**src/rtl/bsg_alu_pkg.sv**
```systemverilog
// Shared ALU operation encoding, used by bsg_alu and by every block that drives
// the ALU control input.
package bsg_alu_pkg;

  typedef enum logic [1:0] {
    e_alu_and  = 2'b00,
    e_alu_xor  = 2'b01,
    e_alu_nand = 2'b10,
    e_alu_add  = 2'b11
  } bsg_alu_op_e;

  localparam int unsigned alu_op_width_lp = 2;

endpackage

```
**src/rtl/bsg_alu_accum_seq.sv**
```systemverilog
// Command sequencer for bsg_alu: drives the ALU from registered state, folds each
// result back into an accumulator, optionally repeats, and returns the result.
module bsg_alu_accum_seq
  import bsg_alu_pkg::*;
#(
  parameter int width_p     = 8,
  parameter int rpt_width_p = 4
) (
  input  logic                        clk_i,
  input  logic                        reset_i,

  input  logic                        v_i,
  output logic                        ready_o,
  input  logic [alu_op_width_lp-1:0]  cmd_op_i,
  input  logic                        cmd_load_i,
  input  logic                        cmd_emit_i,
  input  logic [rpt_width_p-1:0]      cmd_rpt_i,
  input  logic [width_p-1:0]          cmd_operand_i,

  output logic [alu_op_width_lp-1:0]  alu_control_o,
  output logic [width_p-1:0]          alu_a_o,
  output logic [width_p-1:0]          alu_b_o,
  input  logic [width_p-1:0]          alu_res_i,

  output logic                        v_o,
  output logic [width_p-1:0]          data_o,
  output logic                        zero_o,
  input  logic                        yumi_i
);

  // Handshakes: a command transfers on a rising edge where v_i & ready_o; a result
  // is offered while v_o=1 and retires on the edge where yumi_i=1 (only legal with
  // v_o=1). ready_o and v_o are never high together, and both come from state only.
  typedef enum logic [1:0] {
    e_idle = 2'b00,
    e_exec = 2'b01,
    e_resp = 2'b10
  } state_e;

  state_e                 state_q;
  bsg_alu_op_e            op_q;
  logic [width_p-1:0]     acc_q;
  logic [width_p-1:0]     operand_q;
  logic [rpt_width_p-1:0] cnt_q;
  logic                   emit_q;

  always_ff @(posedge clk_i) begin
    if (reset_i) begin
      state_q   <= e_idle;
      op_q      <= e_alu_and;
      acc_q     <= '0;
      operand_q <= '0;
      cnt_q     <= '0;
      emit_q    <= 1'b0;
    end else begin
      case (state_q)
        e_idle: begin
          if (v_i) begin
            emit_q <= cmd_emit_i;
            if (cmd_load_i) begin
              acc_q   <= cmd_operand_i;
              state_q <= cmd_emit_i ? e_resp : e_idle;
            end else begin
              op_q      <= bsg_alu_op_e'(cmd_op_i);
              operand_q <= cmd_operand_i;
              cnt_q     <= cmd_rpt_i;
              state_q   <= e_exec;
            end
          end
        end
        e_exec: begin
          // One ALU evaluation per cycle; cnt_q counts the remaining repeats.
          acc_q <= alu_res_i;
          if (cnt_q == '0) begin
            state_q <= emit_q ? e_resp : e_idle;
          end else begin
            cnt_q <= cnt_q - rpt_width_p'(1);
          end
        end
        e_resp: begin
          if (yumi_i) begin
            state_q <= e_idle;
          end
        end
        default: state_q <= e_idle;
      endcase
    end
  end

  assign ready_o       = (state_q == e_idle);
  assign v_o           = (state_q == e_resp);
  assign alu_control_o = op_q;
  assign alu_a_o       = acc_q;
  assign alu_b_o       = operand_q;
  assign data_o        = acc_q;
  assign zero_o        = (acc_q == '0);

endmodule

```
**config.mk**
```make
export PLATFORM = ihp-sg13g2
export DESIGN_NAME = bsg_alu_accum_seq
export DESIGN_NICKNAME = d
export VERILOG_FILES = /design/src/rtl/bsg_alu_pkg.sv /design/src/rtl/bsg_alu_accum_seq.sv
export SDC_FILE = /design/constraint.sdc
export NUM_CORES = 1
export LEC_CHECK = 0
export CELL_PAD_IN_SITES_DETAIL_PLACEMENT = 1
export CELL_PAD_IN_SITES_GLOBAL_PLACEMENT = 1
export CORE_UTILIZATION = 47
export DETAILED_ROUTE_END_ITERATION = 10
export DONT_BUFFER_PORTS = 1
export GPL_TIMING_DRIVEN = 0
export HOLD_SLACK_MARGIN = 0.02
export PLACE_DENSITY_LB_ADDON = 0.2
export SKIP_LAST_GASP = 1
export SLEW_MARGIN = 20
export SYNTH_ARGS = -nofsm -noshare
export SYNTH_HDL_FRONTEND = slang
export SYNTH_SLANG_ARGS = --single-unit
```
**constraint.sdc**
```tcl
create_clock -name clk_i -period 1.1 [get_ports clk_i]
set_input_delay 0.055 -clock clk_i [delete_from_list [all_inputs] [get_ports clk_i]]
set_output_delay 0.055 -clock clk_i [all_outputs]
set_load 0.01 [all_outputs]
```
Yosys cells after proc, flatten, opt, wreduce, memory -nomap -nowiden --
Cells that the tools add are included.
Word-level totals: word-level logic and storage cells 39, bits in registers 25
Cells by class: muxes and demuxes 14, reductions and logical operators 9, bitwise logic cells 1, add/sub/neg operators 1, eq/ne operators 8
Operator list (number):
- $mux W8 | 2
- $pmux W8 S2 | 1
- $mux W2 | 6
- $mux W4 | 3
- $reduce_and A3 Y1 | 3
- $logic_not A8 Y1 | 1
- $ne A2 B2 Y1 const B | 4
- $pmux W4 S2 | 1
- $pmux W2 S3 | 1
- $logic_not A4 Y1 | 1
- $ne A2 B1 Y1 const B | 2
- $reduce_and A4 Y1 | 1
- $sub A4 B1 Y4 const B | 1
- $eq A2 B1 Y1 const B | 1
- $eq A2 B2 Y1 const B | 1
- $logic_not A2 Y1 | 1
- $reduce_and A2 Y1 | 1
- $reduce_bool A2 Y1 | 1
- $not A1 Y1 | 1

Depth between registers and ports, before layout --
Gate-level depths: netlist (run 1).
word-level depth 4, gate-level depth with buffers 7

Worst setup path before layout (run 1) --
OpenSTA, ideal clock, no wires.
path type flip-flop to flip-flop, start register state_q[0], end register acc_q[2] (netlist: alu_a_o[2]), clock period less this slack 952 ps, required time 973 ps, stages on the path, launching flop included 7, arrival 825 ps, setup time 127 ps, slack 148 ps, buffers on the path 2, cell sequence dfrbpq_1 > buf_8 > nor2b_2 > buf_8 > mux2_1 > nor2_1 > nor3_2
On the way: longest elaborated chain between the ends 3, elaborated cells between the ends (all ways) 7
RTL lines:
- start: declaration | RTL line bsg_alu_accum_seq.sv:40 | state_e state_q;
- start signal: assignment | RTL line bsg_alu_accum_seq.sv:49 | state_q <= e_idle;
- start signal: assignment | RTL line bsg_alu_accum_seq.sv:62 | state_q <= cmd_emit_i ? e_resp : e_idle;
- start signal: assignment | RTL line bsg_alu_accum_seq.sv:75 | state_q <= emit_q ? e_resp : e_idle;
- $logic_not A2 Y1 / $eq A2 B1 Y1 (equally long branches) | RTL line bsg_alu_accum_seq.sv:56 | case (state_q)
- $ne A2 B1 Y1 (no source line), or another cell as far along
- $reduce_and A3 Y1 (no source line)
- end signal: assignment | RTL line bsg_alu_accum_seq.sv:61 | acc_q <= cmd_operand_i;
- end signal: assignment | RTL line bsg_alu_accum_seq.sv:73 | acc_q <= alu_res_i;
- end: declaration | RTL line bsg_alu_accum_seq.sv:42 | logic [width_p-1:0] acc_q;
Several ways; a longest one is shown, not always the timed one. A chain may end at the register's enable or synchronous reset.

Worst setup path after layout (run 1) --
start register state_q[0], end register acc_q[4] (netlist: alu_a_o[4])
The elaborated chain is that of the path after synthesis.

==> results summary, run 1 <==
The flow ran to the end, and the final reports show no timing, DRC or antenna violations. The data arrival time of the worst path came out at 1120 ps. The register area share after synthesis is 48.0%. The power density over cell area is 648 nW/um2.

The number of rows created at floorplan is 19. The summed instance area of the synthesized netlist is approximately 2500 um2. The height of the die is 109 um.

The number of setup violations in the final report is 0. The total iterations of the first detailed-routing run is 4. The core area is 5240 um2. Summed over all failing endpoints, the final setup total negative slack is 0 ps.

The maximum number of pins on one net before global-route repair came out at 9. The mean instance size in the synthesized netlist is 15.9 um2. The number of flip-flops and latches in the synthesized netlist came out at 25. The total number of vias came out at 1227. Input and output buffers added on the ports amount to 0. The initial DRC count is 70. In this run, placement finished with an instance count of 190. In this run the horizontal extent of the chip is 109 um. The floorplan step defined a die boundary enclosing roughly 12000 um2. The number of global-route vias before repair came out at 1288. STA classifies the critical path startpoint as a flip-flop. The initial core utilization is 48.6%. The number of buffers on the longest clock path is 2. Final hold analysis gives a worst-case slack of 48.7 ps. The slew at the pin closest to its max-slew limit is 310 ps.

The number of antenna violations at the first check in global routing was 0. The final standard cell count with taps included and fillers excluded is 216. The setup clock skew after layout came out at 6.06 ps. The number of H-tree levels came out at 2. The most common cell after layout, fill and taps aside is nand2_1. The post-synthesis cell type count came out at 29. The count of inserted antenna diode cells came out at 0. The tap cell count came out at 0.

The leftover overflow at the end of global routing is 0. The number of remaining DRC errors came out at 0. The number of cells produced by synthesis is 160. In this run the tightest slew margin relative to its limit is 87.6%. The final critical path time including I/O delays and setup came out at 1040 ps. The leakage power is 126 nW. The number of sinks on the clock net is 25. The share of layout cells above drive strength 1 came out at about 14%. The largest fanout on the critical path came out at 8. The count of final max-slew check failures is 0. Using the TritonRoute via totals, the vias-per-cell ratio works out to 5.68. After clock tree synthesis, the clock-pin slew on the worst setup and hold paths is 50 ps. The I/O pin total is 57. The filler cells instantiated in the layout total 360. The number of hold violations in the final report came out at 0.

Measured in cells, the most critical reg-to-reg path has a length of 7. At the end of routability-driven placement, the weighted congestion stood at 0.515. The area added between synthesis and finish came out at 23.6%. With fillers left out, the area of the finished cells amounts to 3150 um2. The worst hold path cell count is 3. The total wire length came out at 6.05 mm. The first global-routing pass estimated 9.31 mm of wire. The number of nets in the finished design came out at 243. The worst-case IR drop observed on VDD is 2940 uV.

The placed instance area is 2770 um2. For this run, the top clock speed supported by timing is 965 MHz. The number of routed nets with antenna violations came out at 0.

Across every metal layer, demand over resource in global routing totals 7.30%. The clock insertion delay at the later pin of the skew report came out at 200 ps. The path class of the lowest-slack min-delay path is input pin to flip-flop.

The post-DP HPWL is 4.69 mm. The critical path is of the flip-flop to flip-flop type. The required time of the worst setup path came out at 1180 ps.

The TritonCTS clock tree is built. The total clock buffers created by CTS is 5. The most used flip-flop cell after synthesis is dfrbpq_1. Leaving out fill and tap cells, the most frequent cells in the layout are nand2_1 (27), tiehi (25), dfrbpq_1 (24). For this run, the number of Yosys warnings is 1. Setup repair after global routing left no endpoint under its margin.

STA classifies the critical path endpoint as a flip-flop. The fraction of the cycle the final worst path needs is 94.2%. The master cell of the clock root buffer is buf_4.

After detailed routing, the average wire length per cell comes to 28.0 um. The post-layout total power came out at 2.04 mW. The number of max-fanout violations in the final report was 0. The number of violations of the max-capacitance limit came out at 0.
-- metal layers --
metal | wire (um) | GRT usage, % | share of wire, % | up-vias
Metal1 | - | - | - | 637
Metal2 | 3530 | 20.5 | 58 | 576
Metal3 | 2430 | 10.1 | 40 | 14
Metal4 | 80 | 0 | 1.3 | 0
Metal5 | 0 | 0 | 0 | -
-- cell type report --
cell class / count / area, um2 / area share, %
sequential: 25 / 1230 / 38.9
multi-input combinational: 113 / 1120 / 35.5
timing repair buffer: 24 / 336 / 10.7
buffer: 18 / 185 / 5.87
tie: 25 / 181 / 5.76
clock buffer: 5 / 72.6 / 2.30
clock inverter: 3 / 16.3 / 0.518
inverter: 3 / 16.3 / 0.518
-- worst max-delay path, stage by stage (launching register included) --
cell and delay, ps:
dfrbpq_1 190, buf_8 80, nor2b_2 120, buf_8 90, buf_4 120, mux2_1 170
nor2_1 90, nor3_2 50
-- final timing paths --
path	slack, ps	to	start
setup reg to reg	60	alu_a_o[4]	state_q[0]
hold reg to reg	330	alu_b_o[3]	alu_b_o[3]
setup / recovery	60	alu_a_o[4]	state_q[0]
hold / removal	50	emit_q	v_i
-- cell usage after synthesis (all sizes together), types with 3 or more instances --
master / n / area (um2)
a221oi: 3 / 43.5
o21ai: 5 / 45.4
nor2: 20 / 149
mux2: 8 / 152
nor2b: 4 / 39.9
nand2: 29 / 218
dfrbpq: 25 / 1220
inv: 3 / 16.3
a21oi: 14 / 127
buf: 18 / 183
nor4: 4 / 54.4
nor3: 11 / 129
nand3: 3 / 27.2
nand2b: 5 / 50.8
-- per-stage QoR --
step | worst slack, ps | util (%)
after global routing | 13.2 | 60.1
after CTS | 15.2 | 59.3
after detailed placement | -179 | 52.8
final | 63.5 | 60.1
after global placement | 62.4 | 52.0
after floorplan | 148 | -
-- sequential cells by signal, indices dropped and copies added, names as in the netlist --
register and flops:
alu_b_o 8, state_q 2, alu_a_o 8, emit_q 1
alu_control_o 2, cnt_q 4
-- kinds of logic (layout without fill, tap and decap cells) --
logic type | Yosys count | in the layout | share of synthesized area (%)
other | 1 | 25 | 0.285
DFF | 25 | 25 | 48.0
and+or+nand+nor | 81 | 81 | 28.4
buffers and inverters | 21 | 53 | 7.83
AOI/OAI and AO/OA | 24 | 24 | 9.47
muxes | 8 | 8 | 5.98
-- where the power goes --
group	internal (mW)	total [mW]	switching [mW]
Clock	0.177	0.389	0.212
Sequential	1.31	1.35	0.0469
Combinational	0.151	0.300	0.149
-- timing repair --
item / in CTS / in global routing
resized for setup: 4 / 4
cloned: 0 / 0
setup buffers: 2 / 1
endpoints found under the hold margin: 13 / 2
endpoints found under the setup margin: 13 / 13
hold buffers: 14 / 2
pin swaps: 1 / 2
Note: power is estimated with default switching activity, not from simulation.
==> inputs of run 2 (changes only) <==
--- a/config.mk
+++ b/config.mk
@@ -5,14 +5,14 @@
 export SDC_FILE = /design/constraint.sdc
 export NUM_CORES = 1
 export LEC_CHECK = 0
+export BUFFER_PORTS_ARGS = -buffer_cell sg13g2_buf_2
 export CELL_PAD_IN_SITES_DETAIL_PLACEMENT = 1
 export CELL_PAD_IN_SITES_GLOBAL_PLACEMENT = 1
-export CORE_UTILIZATION = 47
+export CORE_UTILIZATION = 38
 export DETAILED_ROUTE_END_ITERATION = 10
-export DONT_BUFFER_PORTS = 1
 export GPL_TIMING_DRIVEN = 0
 export HOLD_SLACK_MARGIN = 0.02
-export PLACE_DENSITY_LB_ADDON = 0.2
+export PLACE_DENSITY_LB_ADDON = 0.1
 export SKIP_LAST_GASP = 1
 export SLEW_MARGIN = 20
 export SYNTH_ARGS = -nofsm -noshare
==> run 2 against run 1 <==
  * Sequential share of layout area shrank 3.3 points
  * Register-to-register slack gained 20 ps
  * Clock-buffer cell count is the same
  * Core utilization shrank 6.9 points
  * Final cell count grew 19%
  * Via count grew 11%
  * Clock power shrank 1%
  * Combinational power grew 28%
  * Cell area grew 9.4%
  * Setup slack gained 21 ps
  * Sequential power is essentially flat
  * Critical path depth is the same
==> results summary, run 2 (synthesis gave the netlist of run 1 again) <==
Run status: complete, no violations (unchanged). The clock insertion delay at the later pin of the skew report was 200 ps (about the same). The number of antenna violations at the first check in global routing is 0 (unchanged). The die outline width is 117 um (was 109 um). The total number of vias came out at 1363 (was 1227). The most common cell after layout, fill and taps aside is buf_2 (was nand2_1). The die area came out at 13700 um2 (was 11800 um2). The global placement routability congestion is 0.501 (was 0.515).

The path class of the lowest-slack min-delay path was input pin to flip-flop (unchanged). The core area came to 6480 um2 (was 5240 um2). The number of cell instances on the worst register-to-register path was 7 (unchanged). Ordered cell list for the critical path: buf_8, nor2_2, nand3b_1, buf_2, buf_4, a221oi_1, a21o_1 (was buf_8, nor2b_2, buf_8, buf_4, mux2_1, nor2_1, nor3_2). The number of rows created at floorplan is 21 (was 19). The TritonCTS clock tree is built (unchanged). The setup clock skew after layout was 4.67 ps (was 6.06 ps). The slew at the pin closest to its max-slew limit came out at 238 ps (was 310 ps). The via density per instance is 5.28 (was 5.68).

The initial core utilization came to 39.4% (was 48.6%). The final critical path time including I/O delays and setup is 1020 ps (was 1040 ps). The type of origin of the critical path is a flip-flop (unchanged). The wire length of the first global-routing pass is 9.71 mm (was 9.31 mm). The post-DP HPWL is 5.25 mm (was 4.69 mm). The count of inserted antenna diode cells is 0 (unchanged).

The cell with the biggest individual delay on the critical path is dfrbpq_2 (was dfrbpq_1). The total iterations of the first detailed-routing run was 4 (unchanged). The post-layout total power was 2.11 mW (was 2.04 mW). The clock-pin transition on the worst setup and hold timing paths came to 50 ps (about the same). The capture point of the worst reg-to-reg path is cnt_q[1] (was alu_a_o[4]). The tap cell count is 0 (unchanged).

The minimum setup slack in the final design came to 84.2 ps (was 63.5 ps). The required time of the worst setup path is 1180 ps (about the same). The number of routed nets with antenna violations came out at 0 (unchanged). The largest fanout on the critical path is 8 (unchanged). The wire length per cell after detailed routing was 24.6 um (was 28.0 um). The number of max-fanout violations in the final report is 0 (unchanged). The total clock buffers created by CTS came out at 5 (unchanged). The end point of the critical path is cnt_q[1] (was alu_a_o[4]). The total global-route track usage came out at 6.49% (was 7.30%). The leakage power is 181 nW (was 126 nW). The number of H-tree levels was 2 (unchanged).

The number of setup violations in the final report is 0 (unchanged). The setup slack after placement came out at -169 ps (was -179 ps). The final cell area excluding filler cells is 3450 um2 (was 3150 um2). The height of the die is 117 um (was 109 um). The data arrival time of the worst path came to 1100 ps (was 1120 ps). The I/O pin total came to 57 (unchanged).

The worst ir drop on vdd came out at 4870 uV (was 2940 uV). The register-to-register setup slack came to 80 ps (was 60 ps). The share of layout cells above drive strength 1 is 34.5% (was 14.4%). The leftover overflow at the end of global routing is 0 (unchanged). The fmax is 984 MHz (was 965 MHz).

The worst reg2reg path startpoint is state_q[0] (unchanged). The number of nets in the finished design came out at 285 (was 243). The endpoint type of the worst setup path is a flip-flop (unchanged).

The fraction of the cycle the final worst path needs is 92.3% (was 94.2%). The count of buffers inserted at the top-level ports is 55 (was 0). The master cell of the clock root buffer is buf_4 (unchanged). The number of violations of the max-capacitance limit came out at 0 (unchanged).

The max-slew headroom at the worst pin is 90.5% (was 87.6%). The number of hold buffers added after cts is 0 (was 14). The critical path's largest stage delay came out at 190 ps (about the same). The area added between synthesis and finish came out at 35.2% (was 23.6%). The number of buffers on the longest clock path came out at 2 (unchanged). The number of sinks on the clock net is 25 (unchanged). The core occupancy in the finished layout is 53.2% (was 60.1%). The number of hold violations in the final report is 0 (unchanged). The placed instance area is 3270 um2 (was 2770 um2). The path type of the worst setup path is flip-flop to flip-flop (unchanged). The maximum number of pins on one net before global-route repair came out at 9 (unchanged).

The initial DRC count is 119 (was 70). The number of global-route vias before repair is 1370 (was 1288). Commonest non-fill, non-tap cells in the layout: buf_2 (60), nand2_1 (27), tiehi (25) (was nand2_1 (27), tiehi (25), dfrbpq_1 (24)).

The launching instance or port of the critical path is state_q[0] (unchanged). The power density over cell area came to 612 nW/um2 (was 648 nW/um2). The count of final max-slew check failures came out at 0 (unchanged).

The total wire length was 6.35 mm (was 6.05 mm). The number of remaining DRC errors was 0 (unchanged).
-- run 2: changes by cell type in the layout (fill, tap and decap cells not counted), sizes merged --
cell	delta
buf	+57
dlygate4sd3	-15
-- run 2: worst min path at each step --
| stage | slack (ps) | from | to | depth (start not counted) |
|---|---|---|---|---|
| 2_1_floorplan | 160 | cmd_operand_i[0] | alu_b_o[0] | 2 |
| 3_3_place_gp | 230 | cmd_op_i[1] | alu_control_o[1] | 3 |
| 3_5_place_dp | 240 | cmd_op_i[0] | alu_control_o[0] | 3 |
| 4_1_cts | 30 | cmd_operand_i[1] | alu_b_o[1] | 3 |
| 5_1_grt | 30 | cmd_operand_i[1] | alu_b_o[1] | 3 |
| 6_report | 30 | cmd_operand_i[1] | alu_b_o[1] | 3 |
-- run 2: through the flow --
stage	std cells	hold slack (ps)	setup TNS, ps
floorplan	184	161	0
global placement	239	227	0
detailed placement	245	240	-1340
CTS	255	27.1	0
global route	258	30.7	-6.59
finish	258	32.5	0
-- run 2: repair_timing --
item,4_1_cts,5_1_grt
setup endpoints to repair,13,14
setup buffers,2,4
pin swaps,1,2
resized for setup,3,8
-- run 2: power by group --
group          switching, mW  internal, mW
combinational          0.189         0.195
sequential            0.0323          1.31
clock                  0.208         0.176
-- run 2: worst max-delay path: cells and delay by family, from the launching register on --
| family | cells | cell delay (ps) |
|---|---|---|
| buffers and inverters | 3 | 260 |
| AND/OR/NAND/NOR | 2 | 170 |
| AO/OA/AOI/OAI | 2 | 270 |
| flip-flops | 1 | 190 |
-- run 2: routing by layer --
layer	track usage, %	vias up	wire length (um)
Metal3	9.15	31	2550
Metal4	0	0	183
Metal5	0	-	0
Metal2	18.0	608	3620
Metal1	-	724	-
-- run 2: cell type report --
class	count	area, um2
tie	25	181
inverter	3	16.3
buffer	17	178
fill	467	3030
timing repair buffer	67	621
multi-input combinational	113	1140
clock buffer	5	72.6
sequential	25	1230
clock inverter	3	16.3
